### config.mk
export PLATFORM = ihp-sg13g2
export DESIGN_NAME = tinyalu_array_flat
export DESIGN_NICKNAME = d
export VERILOG_FILES = /design/src/rtl/tinyalu_array_pkg.sv /design/src/rtl/tinyalu_array_if.sv /design/src/rtl/tinyalu_array_ch.sv /design/src/rtl/tinyalu_array.sv /design/src/flat_wrapper.sv
export SDC_FILE = /design/constraint.sdc
export NUM_CORES = 1
export LEC_CHECK = 0
export BUFFER_PORTS_ARGS = -buffer_cell sg13g2_buf_4
export CORE_MARGIN = 18
export CORE_UTILIZATION = 40
export DETAILED_ROUTE_END_ITERATION = 10
export SETUP_SLACK_MARGIN = 0.05
export SLEW_MARGIN = 20
export SYNTH_ARGS = -nofsm -noshare
export SYNTH_HDL_FRONTEND = slang
export SYNTH_SLANG_ARGS = --single-unit
### constraint.sdc
create_clock -name clk -period 3.3 [get_ports clk]
set_clock_uncertainty 0.05 [all_clocks]
set_input_delay 0.495 -clock clk [delete_from_list [all_inputs] [get_ports clk]]
set_output_delay 0.495 -clock clk [all_outputs]
set_load 0.03 [all_outputs]
### src/rtl/tinyalu_array_pkg.sv
// Shared types and register map constants for the tinyalu_array channel array.
package tinyalu_array_pkg;

  typedef enum logic [2:0] {
    OpNop = 3'b000,
    OpAdd = 3'b001,
    OpAnd = 3'b010,
    OpXor = 3'b011,
    OpMul = 3'b100
  } op_e;

  typedef enum logic [0:0] {
    StIdle,
    StMulBusy
  } ch_state_e;

  // Per-channel register offsets within a channel's 4-word window.
  localparam logic [1:0] CTRL   = 2'd0;
  localparam logic [1:0] OPCNT  = 2'd1;
  localparam logic [1:0] ERRCNT = 2'd2;
  localparam logic [1:0] STATUS = 2'd3;

  localparam logic [15:0] CH_BASE   = 16'h0100;
  localparam int unsigned CH_STRIDE = 4;
  localparam logic [15:0] ID_ADDR   = 16'h0000;

  function automatic logic [15:0] sat_inc(input logic [15:0] v);
    return (v == 16'hFFFF) ? v : v + 16'd1;
  endfunction

endpackage

### src/rtl/tinyalu_array_if.sv
// Register bus shared by all ALU channels: one strobe, read/write select, address and data.
interface tinyalu_array_if;
  logic        bus_valid;
  logic        bus_op;
  logic [15:0] bus_addr;
  logic [15:0] bus_wr_data;
  logic [15:0] bus_rd_data;

  modport master (
    output bus_valid, bus_op, bus_addr, bus_wr_data,
    input  bus_rd_data
  );

  modport slave (
    input  bus_valid, bus_op, bus_addr, bus_wr_data,
    output bus_rd_data
  );
endinterface

### src/rtl/tinyalu_array_ch.sv
// One ALU channel: start/done handshake, multi-cycle multiply FSM, CTRL/STATUS bits and
// saturating completion and error counters.
module tinyalu_ch
  import tinyalu_array_pkg::*;
#(
  parameter int unsigned DATA_W  = 8,
  parameter int unsigned MUL_LAT = 3
) (
  input  logic                clk,
  input  logic                reset,
  input  logic [DATA_W-1:0]   a,
  input  logic [DATA_W-1:0]   b,
  input  logic [2:0]          op,
  input  logic                start,
  output logic                done,
  output logic [2*DATA_W-1:0] result,
  input  logic                ctrl_we,
  input  logic [1:0]          ctrl_wdata,
  input  logic                sticky_clr,
  output logic                en,
  output logic                irq_mask,
  output logic                busy,
  output logic                done_sticky,
  output logic [15:0]         opcnt,
  output logic [15:0]         errcnt
);

  localparam int unsigned CntW = $clog2(MUL_LAT);

  ch_state_e           state_q, state_d;
  logic [CntW-1:0]     cnt_q, cnt_d;
  logic [DATA_W-1:0]   a_q, a_d, b_q, b_d;
  logic [2*DATA_W-1:0] res_q, res_d, prod;
  logic                done_q, done_d;
  logic                err;
  logic [15:0]         opcnt_q, errcnt_q;
  logic                en_q, mask_q, sticky_q;

  assign prod = {{DATA_W{1'b0}}, a_q} * {{DATA_W{1'b0}}, b_q};

  always_comb begin
    state_d = state_q;
    cnt_d   = cnt_q;
    a_d     = a_q;
    b_d     = b_q;
    res_d   = res_q;
    done_d  = 1'b0;
    err     = 1'b0;
    unique case (state_q)
      StIdle: begin
        if (start && en_q) begin
          case (op_e'(op))
            OpAdd: begin
              res_d           = '0;
              res_d[DATA_W:0] = {1'b0, a} + {1'b0, b};
              done_d          = 1'b1;
            end
            OpAnd: begin
              res_d  = {{DATA_W{1'b0}}, a & b};
              done_d = 1'b1;
            end
            OpXor: begin
              res_d  = {{DATA_W{1'b0}}, a ^ b};
              done_d = 1'b1;
            end
            OpMul: begin
              a_d     = a;
              b_d     = b;
              cnt_d   = CntW'(MUL_LAT - 1);
              state_d = StMulBusy;
            end
            OpNop: ;
            default: err = 1'b1;
          endcase
        end
      end
      StMulBusy: begin
        // Done lands MUL_LAT cycles after the start cycle, when the count reaches zero.
        cnt_d = cnt_q - CntW'(1);
        if (start && en_q) err = 1'b1;
        if (cnt_d == '0) begin
          res_d   = prod;
          done_d  = 1'b1;
          state_d = StIdle;
        end
      end
      default: state_d = StIdle;
    endcase
  end

  always_ff @(posedge clk) begin
    if (reset) begin
      state_q  <= StIdle;
      cnt_q    <= '0;
      a_q      <= '0;
      b_q      <= '0;
      res_q    <= '0;
      done_q   <= 1'b0;
      opcnt_q  <= '0;
      errcnt_q <= '0;
      en_q     <= 1'b1;
      mask_q   <= 1'b0;
      sticky_q <= 1'b0;
    end else begin
      state_q <= state_d;
      cnt_q   <= cnt_d;
      a_q     <= a_d;
      b_q     <= b_d;
      res_q   <= res_d;
      done_q  <= done_d;
      if (done_d) opcnt_q <= sat_inc(opcnt_q);
      if (err) errcnt_q <= sat_inc(errcnt_q);
      if (ctrl_we) {mask_q, en_q} <= ctrl_wdata;
      // A completion in the same cycle as a clear keeps the sticky bit set.
      if (done_d) sticky_q <= 1'b1;
      else if (sticky_clr) sticky_q <= 1'b0;
    end
  end

  assign done        = done_q;
  assign result      = res_q;
  assign en          = en_q;
  assign irq_mask    = mask_q;
  assign busy        = (state_q == StMulBusy);
  assign done_sticky = sticky_q;
  assign opcnt       = opcnt_q;
  assign errcnt      = errcnt_q;

endmodule

### src/rtl/tinyalu_array.sv
// NUM_CH independent ALU channels behind one register bus (decode and read mux live here).
// Define TINYALU_ARRAY_IRQ_EN to add the registered irq output.
module tinyalu_array
  import tinyalu_array_pkg::*;
#(
  parameter int unsigned NUM_CH  = 2,
  parameter int unsigned DATA_W  = 8,
  parameter int unsigned MUL_LAT = 3
) (
  input  logic                       clk,
  input  logic                       reset,
  input  logic [NUM_CH*DATA_W-1:0]   A,
  input  logic [NUM_CH*DATA_W-1:0]   B,
  input  logic [NUM_CH*3-1:0]        op,
  input  logic [NUM_CH-1:0]          start,
  output logic [NUM_CH-1:0]          done,
  output logic [NUM_CH*2*DATA_W-1:0] result,
`ifdef TINYALU_ARRAY_IRQ_EN
  output logic                       irq,
`endif
  tinyalu_array_if.slave             bus
);

  localparam logic [15:0] ChEnd = 16'(CH_BASE + NUM_CH * CH_STRIDE);

  logic        wr, rd, ch_hit;
  logic [5:0]  off;
  logic [3:0]  ch_sel;
  logic [1:0]  reg_sel;
  logic [15:0] rd_d, rd_q;
  logic        unused_wdata;

  logic [NUM_CH-1:0] ctrl_we, sticky_clr, en, irq_mask, busy, sticky;
  logic [15:0]       opcnt  [NUM_CH];
  logic [15:0]       errcnt [NUM_CH];

  assign wr      = bus.bus_valid && bus.bus_op;
  assign rd      = bus.bus_valid && !bus.bus_op;
  assign ch_hit  = (bus.bus_addr >= CH_BASE) && (bus.bus_addr < ChEnd);
  assign off     = bus.bus_addr[5:0] - CH_BASE[5:0];
  assign ch_sel  = off[5:2];
  assign reg_sel = off[1:0];
  assign unused_wdata = ^bus.bus_wr_data[15:2];

  for (genvar c = 0; c < NUM_CH; c++) begin : g_ch
    assign ctrl_we[c]    = wr && ch_hit && (ch_sel == 4'(c)) && (reg_sel == CTRL);
    assign sticky_clr[c] = wr && ch_hit && (ch_sel == 4'(c)) && (reg_sel == STATUS)
                           && bus.bus_wr_data[1];

    tinyalu_ch #(
      .DATA_W  (DATA_W),
      .MUL_LAT (MUL_LAT)
    ) u_ch (
      .clk         (clk),
      .reset       (reset),
      .a           (A[c*DATA_W +: DATA_W]),
      .b           (B[c*DATA_W +: DATA_W]),
      .op          (op[c*3 +: 3]),
      .start       (start[c]),
      .done        (done[c]),
      .result      (result[c*2*DATA_W +: 2*DATA_W]),
      .ctrl_we     (ctrl_we[c]),
      .ctrl_wdata  (bus.bus_wr_data[1:0]),
      .sticky_clr  (sticky_clr[c]),
      .en          (en[c]),
      .irq_mask    (irq_mask[c]),
      .busy        (busy[c]),
      .done_sticky (sticky[c]),
      .opcnt       (opcnt[c]),
      .errcnt      (errcnt[c])
    );
  end

  always_comb begin
    rd_d = '0;
    if (bus.bus_addr == ID_ADDR) begin
      rd_d = {8'(NUM_CH), 8'(DATA_W)};
    end else if (ch_hit) begin
      for (int c = 0; c < NUM_CH; c++) begin
        if (ch_sel == 4'(c)) begin
          unique case (reg_sel)
            CTRL:    rd_d = {14'b0, irq_mask[c], en[c]};
            OPCNT:   rd_d = opcnt[c];
            ERRCNT:  rd_d = errcnt[c];
            STATUS:  rd_d = {14'b0, sticky[c], busy[c]};
            default: rd_d = '0;
          endcase
        end
      end
    end
  end

  // Read data is captured at the access edge, so a coincident counter bump is not visible.
  always_ff @(posedge clk) begin
    if (reset) rd_q <= '0;
    else if (rd) rd_q <= rd_d;
  end

  assign bus.bus_rd_data = rd_q;

`ifdef TINYALU_ARRAY_IRQ_EN
  logic irq_q;

  always_ff @(posedge clk) begin
    if (reset) irq_q <= 1'b0;
    else irq_q <= |(sticky & irq_mask);
  end

  assign irq = irq_q;
`endif

endmodule

### src/flat_wrapper.sv
// flat-port wrapper written by rule: the top's interface ports become plain ports
module tinyalu_array_flat import tinyalu_array_pkg::*;
#(
  parameter int unsigned NUM_CH  = 2,
  parameter int unsigned DATA_W  = 8,
  parameter int unsigned MUL_LAT = 3
)
  (clk, reset, A, B, op, start, done, result, bus_bus_valid, bus_bus_op, bus_bus_addr, bus_bus_wr_data, bus_bus_rd_data);
  tinyalu_array_if bus_i ();
  input  logic clk;
  input  logic reset;
  input  logic [NUM_CH*DATA_W-1:0] A;
  input  logic [NUM_CH*DATA_W-1:0] B;
  input  logic [NUM_CH*3-1:0] op;
  input  logic [NUM_CH-1:0] start;
  output logic [NUM_CH-1:0] done;
  output logic [NUM_CH*2*DATA_W-1:0] result;
  input wire logic [$bits(bus_i.bus_valid)-1:0] bus_bus_valid;
  input wire logic [$bits(bus_i.bus_op)-1:0] bus_bus_op;
  input wire logic [$bits(bus_i.bus_addr)-1:0] bus_bus_addr;
  input wire logic [$bits(bus_i.bus_wr_data)-1:0] bus_bus_wr_data;
  output wire logic [$bits(bus_i.bus_rd_data)-1:0] bus_bus_rd_data;
  assign bus_i.bus_valid = bus_bus_valid;
  assign bus_i.bus_op = bus_bus_op;
  assign bus_i.bus_addr = bus_bus_addr;
  assign bus_i.bus_wr_data = bus_bus_wr_data;
  assign bus_bus_rd_data = bus_i.bus_rd_data;
  tinyalu_array #(.NUM_CH(NUM_CH), .DATA_W(DATA_W), .MUL_LAT(MUL_LAT)) u_core (.clk(clk), .reset(reset), .A(A), .B(B), .op(op), .start(start), .done(done), .result(result), .bus(bus_i));
endmodule
-- Word level (Yosys, flattened, before mapping)
Index checks and enable logic that the tools add are counted.
W data, S select, Z words.
- reduce and logical (&&, ||, !) cells: 38
- magnitude comparators: 2
- bitwise gates (word level): 10
- add/sub/neg operators: 8
- multipliers: 2
- multiplexer cells: 48
- equal/unequal tests: 24
- operators with widths (kind ; number):
    $mux W16 ; 8
    $pmux W16 S4 ; 2
    $pmux W16 S3 ; 2
    $add A16 B1 Y16 const B ; 4
    $eq A16 B16 Y1 const B ; 4
    $pmux W16 S2 ; 2
    $mul A8 B8 Y16 ; 2
    $mux W1 ; 22
    $add A8 B8 Y9 ; 2
    $and A8 B8 Y8 ; 2
    $ge A16 B9 Y1 const B ; 1
    $logic_not A16 Y1 ; 1
    $lt A16 B9 Y1 const B ; 1
    $xor A8 B8 Y8 ; 2
    $logic_and A1 B1 Y1 ; 14
    $eq A3 B2 Y1 const B ; 4
    $pmux W1 S2 ; 6
    $reduce_and A2 Y1 ; 6
    $reduce_and A3 Y1 ; 4
    $reduce_or A5 Y1 ; 2
    $mux W2 ; 4
    $pmux W2 S2 ; 2
    $eq A3 B1 Y1 const B ; 2
    $eq A3 B3 Y1 const B ; 2
    15 further kinds ; 31
- output and inout bits: 50
- input port bits: 76
- bits in registers: 158
- word-level logic and storage cells: 155

-- Longest topological paths before layout
Gate-level depths: netlist of run 1.
- depth in word-level cells: 8
- depth in mapped cells: 23

-- Cells and area by module
A second synthesis of run 1 with hierarchy kept.
- cells, all modules: 1914
- area total of the unflattened synthesis: 25155.5 µm²
- modules (own cells, without submodules) (module ; area each (µm²) ; cells an instance ; instances ; seq. area each (µm²)):
    tinyalu_ch at u_core.g_ch[0].u_ch ; 11629.6 ; 879 ; 1 ; 3478.2
    tinyalu_ch at u_core.g_ch[1].u_ch ; 11177.7 ; 865 ; 1 ; 3478.2
    tinyalu_array ; 2348.2 ; 170 ; 1 ; 783.8

-- Worst setup path before layout of run 1
OpenSTA, ideal clock, no wires.
- path kind: reg-to-reg
- from: register u_core.g_ch[1].u_ch.a_q[1]
- to: register u_core.g_ch[1].u_ch.res_q[14]
- stages on the path, launching flop included: 23
- data arrival time: 2.378 ns
- path slack: 0.748 ns
- clock period less this slack: 2.552 ns
- required time: 3.126 ns
- cell sequence: dfrbpq_1 > buf_16 > buf_16 > nand2_2 > and2_1 > o21ai_1 > xnor2_1 > xnor2_1 > xnor2_1 > xnor2_1 > a21o_1 > buf_2 > nand2_2 > and2_1 > a221oi_1 > buf_4 > a221oi_1 > o21ai_1 > buf_4 > a21oi_2 > xnor2_1 > a22oi_1 > nor2_1
- cells in the longest elaborated chain, start to end: 3
- ends and longest elaborated chain (item ; RTL line ; text):
    start, declared ; tinyalu_array_ch.sv:32 ; logic [DATA_W-1:0] a_q, a_d, b_q, b_d;
    start signal, assigned ; tinyalu_array_ch.sv:95 ; a_q <= '0;
    start signal, assigned ; tinyalu_array_ch.sv:107 ; a_q <= a_d;
    $mul A8 B8 Y16 ; tinyalu_array_ch.sv:39 ; assign prod = {{DATA_W{1'b0}}, a_q} * {{DATA_W{1'b0}}, b_q};
    $mux W16 ; tinyalu_array_ch.sv:81 ; if (cnt_d == '0) begin
    $pmux W16 S2 ; tinyalu_array_ch.sv:49 ; unique case (state_q)
    end signal, assigned ; tinyalu_array_ch.sv:109 ; res_q <= res_d;
    end, declared ; tinyalu_array_ch.sv:33 ; logic [2*DATA_W-1:0] res_q, res_d, prod;
Every way passes these cells. The select of a mux whose other input is x is not followed.
A chain may end at the register's enable or synchronous reset.

-- Final worst setup path of run 1
Same ends and word-level chain as after synthesis.

==> results of run 1 <==
## layer usage
metal	vias to the layer above	track usage	wire, um
Metal3	281	0.128	21900
Metal2	5758	0.199	27400
Metal5	-	0	0
Metal4	0	0	1440
Metal1	6890	-	-
## stage by stage
step                      instances  setup WS (ps)
after floorplan                2131            748
after global placement         2137            307
after detailed placement       2137            233
after CTS                      2188            199
after global routing           2196           20.9
final                          2196            319
## cells in the mapped netlist, types with 49 or more instances
cell type,count
a22oi_1,63
nand3_1,61
nand2_1,294
nor2_1,214
o21ai_1,125
xnor2_1,161
dfrbpq_1,158
a21oi_1,153
nor3_1,49
and2_1,61
nand2b_1,50
xor2_1,90
buf_1,165
## where the power goes
part	internal (uW)	total, uW	switching, uW
registers	2630	2650	22.0
clock network	1440	2120	678
logic	131	330	199
## cell families after synthesis
kind of cell,count (synthesis)
and+or+nand+nor,877
AOI/OAI and AO/OA,398
buffers and inverters,268
xor gates and xnor gates,251
DFF,158
muxes,21
other,1
## cell type report
cell class,count,area share
clock inverter,2,0.000382
tie,158,0.0402
timing repair buffer,238,0.0896
multi-input combinational,1547,0.537
sequential,158,0.272
clock buffer,49,0.0528
inverter,44,0.00840
## registers in the layout, summed over array words and instances (netlist names)
name                          flops
u_core.g_ch.u_ch.errcnt          32
u_core.g_ch.u_ch.opcnt           32
u_core.g_ch.u_ch.result          32
u_core.bus.bus_rd_data           16
u_core.g_ch.u_ch.a_q             16
u_core.g_ch.u_ch.b_q             16
u_core.g_ch.u_ch.cnt_q            4
u_core.g_ch.u_ch.busy             2
u_core.g_ch.u_ch.done             2
u_core.g_ch.u_ch.done_sticky      2
u_core.g_ch.u_ch.en               2
u_core.g_ch.u_ch.irq_mask         2
## worst paths after layout
kind	endpoint	cells past startpoint	from	slack [ps]
hold reg to reg	u_core.g_ch[0].u_ch.errcnt[15]	2	u_core.g_ch[0].u_ch.errcnt[15]	250
hold / removal	u_core.g_ch[0].u_ch.result[4]	2	reset	220
setup reg to reg	u_core.g_ch[1].u_ch.result[14]	19	u_core.g_ch[1].u_ch.a_q[1]	320
setup / recovery	u_core.g_ch[1].u_ch.result[14]	19	u_core.g_ch[1].u_ch.a_q[1]	320
## critical path, delay by kind of cell (launching register included)
family / cells / cell delay [ps]
AOI/OAI and AO/OA: 7 / 970
buffers and inverters: 2 / 310
DFF: 1 / 270
and+or+nand+nor: 5 / 450
xor gates and xnor gates: 5 / 810
==> impl_metrics.toml, run 1 <==
[cells_and_area]
register_area_um2 = 7740
multi_input_area_um2 = 15300
area_delta_synth_final_pct = 12.3
antennaDiodeCount = 0
final_cell_mix = "294 x nand2_1, 214 x nor2_1, 161 x xnor2_1"
nets = 2272
layout-drive-gt1-share = 0.0847
fill_cells = 3859
design_area_um2 = 28500
final_common_cell = "nand2_1"
fin_util = 0.454

[synth]
synthFlopType = "dfrbpq_1"
synth_compound_area_frac = 0.157
yosysSeqAreaShare = 0.305
netlist_area_um2 = 25400
synth_mux_area_frac = 0.0182
synth.distinct_cells = 38
synth-xor-area-share = 0.144
synth-warning-count = 1
yosys.area.top_type_share = 0.305
synthSimpleGateAreaFrac = 0.284
ys_seq_elements = 158
syn_inst = 1974
synth_comb_area_leader = "simple AND/OR/NAND/NOR gates"
synthTopCellsByArea = "dfrbpq_1 31%, xnor2_1 9.2%, nand2_1 8.4%, nor2_1 6.1%, a21oi_1 5.5%"
yosys.area.top_type = "dfrbpq_1"
syn_area_per_cell_um2 = 12.9

[setup_path]
crit_chain = "buf_2, nand2_2, and2_1, o21ai_1, xnor2_1, xnor2_1, xnor2_1, xnor2_1, a21o_1, nand2_2, and2_1, a221oi_1, buf_2, a221oi_1, o21ai_1, a21oi_2, xnor2_1, a22oi_1, nor2_1"
worstPathRequired_ps = 3490
worst_setup_path_end_kind = "flop"
max_stage_delay_ps = 270
cpMaxStageDelayCell = "dfrbpq_1"
start_kind = "flop"
worstSetupPathType = "reg -> reg"
path_common_cell = "xnor2_1"
cp_max_fo = 8
cp.arrival_ps = 3170

[drt]
drt_iter0_markers = 714
antenna_left = 0
drc_errors = 0
wl_per_cell_um = 23.1
vias_per_cell = 5.89
wl_um = 50800
drt-pass1-iter-count = 5
via_count = 12900

[min_path]
hp-class = "in -> reg"

[sta]
fin_crit_ps = 2980
timing.fmax_ghz = 0.335
hold_slack_ps = 218
slew_headroom = 0.819
drv_fanout = 1
period_share = 0.903
rsz0062_at_grt = "true"
final.setup.tns_ps = 0
tightest_slew_ps = 455
hold_viol = 0
finalSetupViolations = 0
finalMaxSlewViolations = 0

[die]
taps = 0
dieArea_um2 = 82900
start_util = 0.404
core.rowCount = 66
core_um2 = 62700
dieHeight_um = 288
die_w_um = 288
io_pins = 126

[global_route]
grt_pass1_wl_um = 80200
gr-total-overflow = 0
grt_util_all_layers = 0.0801
grt_max_degree = 17
antenna_found_initial = 0
grt_pass1_vias = 12700

[clocking]
numCtsBuffers = 49
cts_tree = "built"
clockRootBuffer = "buf_8"
postCtsSetupRepairBufs = 0
clk_path_buf_depth = 3
htree_levels = 5
clock_sinks = 158
cts_resized = 0
ctsHoldBuffers = 0
clk_latency_ps = 390
clkTransAtPathRegs_ps = 30

[power_and_ir_drop]
design_power_total_uw = 5100
power_density_nw_per_um2 = 179
ir_drop_mv = 3.67
leakage_uw = 2.27

[run_status]
status = "finished with violations"
violations = "max-fanout violations"

[placed_design]
port_buffers = 111
dpl-instance-area_um2 = 26900
dpl.hpwl_um = 41200
place_congestion = 0.526

[job]
max-cap-violations = 0
No activity file was read; power rests on OpenSTA's default activity.
==> run 2, diff against run 1 <==
--- a/config.mk
+++ b/config.mk
@@ -6,6 +6,7 @@
 export NUM_CORES = 1
 export LEC_CHECK = 0
 export BUFFER_PORTS_ARGS = -buffer_cell sg13g2_buf_4
+export CORE_ASPECT_RATIO = 0.5
 export CORE_MARGIN = 18
 export CORE_UTILIZATION = 40
 export DETAILED_ROUTE_END_ITERATION = 10
==> constraint.sdc (replaced) <==
create_clock -name clk -period 3.3 [get_ports clk]
set_clock_uncertainty 0.05 [all_clocks]
set_input_delay 0.165 -clock clk [delete_from_list [all_inputs] [get_ports clk]]
set_output_delay 0.165 -clock clk [all_outputs]
set_load 0.03 [all_outputs]
==> impl_metrics.toml, run 2 (same netlist as run 1, synthesis figures left out) <==
[cells_and_area]
multi_input_area_um2 = 15300
layoutNonFillerInstCount = 2215
final_cell_mix = "294 x nand2_1, 214 x nor2_1, 161 x xnor2_1"
final_common_cell = "nand2_1"
fill_cells = 3764
design_area_um2 = 29600
register_area_um2 = 7740
layout-drive-gt1-share = 0.0822
nets = 2291
antennaDiodeCount = 0
area_delta_synth_final_pct = 16.6

[setup_path]
path_common_cell = "xnor2_1"
cpMaxStageDelayCell = "dfrbpq_1"
cp.arrival_ps = 3040
max_stage_delay_ps = 250
start_kind = "flop"
crit_chain = "buf_1, nand2_2, and2_1, o21ai_1, xnor2_1, xnor2_1, xnor2_1, xnor2_1, nand3_1, a21oi_2, a21o_2, a21o_1, a221oi_1, a221oi_1, a21o_1, nand4_1, a21oi_1"
worstSetupPathType = "reg -> reg"
worstPathRequired_ps = 3410
worst_setup_path_end_kind = "flop"
r2r_cells = 17
cp_max_fo = 8

[die]
start_util = 0.410
dieHeight_um = 214
io_pins = 126
core.rowCount = 46
dieArea_um2 = 84000
taps = 0
die_w_um = 392
core_um2 = 61800

[run_status]
status = "finished with violations"
violations = "max-fanout violations"

[sta]
fin_crit_ps = 2930
rsz0062_at_grt = "false"
finalSetupViolations = 0
hold_slack_ps = 26.2
timing.fmax_ghz = 0.341
drv_fanout = 1
hold_viol = 0
final.setup.tns_ps = 0
finalMaxSlewViolations = 0
slew_headroom = 0.856
period_share = 0.888
tightest_slew_ps = 362

[drt]
drc_errors = 0
via_count = 12700
antenna_left = 0
wl_um = 49700
drt-pass1-iter-count = 5
drt_iter0_markers = 678
vias_per_cell = 5.74
wl_per_cell_um = 22.4

[clocking]
clock_sinks = 158
numCtsBuffers = 49
clockRootBuffer = "buf_16"
clkTransAtPathRegs_ps = 20
cts_tree = "built"
clk_path_buf_depth = 3
htree_levels = 5
clk_latency_ps = 290
cts_resized = 0

[global_route]
antenna_found_initial = 0
grt_max_degree = 17
gr-total-overflow = 0
grt_pass1_vias = 12200
grt_pass1_wl_um = 78200
grt_util_all_layers = 0.0770

[power_and_ir_drop]
design_power_total_uw = 5960
power_density_nw_per_um2 = 201
leakage_uw = 2.17
ir_drop_mv = 34.0

[placed_design]
dpl-instance-area_um2 = 26900
dpl.hpwl_um = 39700
place_congestion = 0.469
port_buffers = 111
place_inst = 2136

[min_path]
hp-class = "in -> reg"
worstHoldPathCells = 3

[job]
max-cap-violations = 0
[run 2: cell count changes in the layout (fill, tap and decap cells not counted)]
cell	before	now
buf_1	119	116
buf_16	16	49
buf_2	7	3
buf_4	112	111
buf_8	33	1
dlygate4sd3_1	0	26
[run 2: repair_timing]
item	4_1_cts	5_1_grt
hold endpoints to repair	27	0
setup buffers	0	2
endpoints found under the setup margin	0	3
hold buffers	26	0
[run 2: area by class of cell]
type                    instances  area share
clock buffers                  49      0.0751
clock inverters                 2    0.000368
inverters                      44     0.00809
multi-input cells            1547       0.517
flip-flops and latches        158       0.262
tie cells                     158      0.0387
repair buffers                257      0.0990
[run 2: metal layers]
layer | up-vias | share of wire | wire length (um) | global-route usage
Metal5 | - | 0.00074 | 37 | 0
Metal4 | 2 | 0.030 | 1490 | 0.00272
Metal1 | 6939 | - | - | -
Metal2 | 5552 | 0.59 | 29100 | 0.206
Metal3 | 215 | 0.38 | 19000 | 0.110
[run 2: report_power, final]
| part | switching [uW] | internal (uW) |
|---|---|---|
| Combinational | 202 | 146 |
| Sequential | 22.5 | 2640 |
| Clock | 799 | 2150 |
| Total | 1020 | 4930 |
[run 2: final timing paths]
| kind | startpoint | end | slack, ps |
|---|---|---|---|
| worst max-delay path | u_core.g_ch[0].u_ch.b_q[4] | u_core.g_ch[0].u_ch.result[14] | 370 |
| worst min-delay path | A[12] | u_core.g_ch[1].u_ch.a_q[4] | 30 |
| worst max register to register | u_core.g_ch[0].u_ch.b_q[4] | u_core.g_ch[0].u_ch.result[14] | 370 |
| worst min register to register | u_core.bus.bus_rd_data[4] | u_core.bus.bus_rd_data[4] | 240 |
[run 2: critical path, delay by kind of cell (launching register included)]
| family | cells | cell delay (ps) |
|---|---|---|
| compound gates | 8 | 1140 |
| flops | 1 | 250 |
| buf+inv | 1 | 200 |
| xor+xnor | 4 | 730 |
| simple gates | 4 | 420 |
[run 2: stage by stage]
| stage | setup WS [ps] | util |
|---|---|---|
| after floorplan | 748 | - |
| after global placement | 339 | 0.435 |
| after detailed placement | 305 | 0.435 |
| after CTS | 280 | 0.478 |
| after global routing | 52.7 | 0.479 |
| final | 371 | 0.479 |
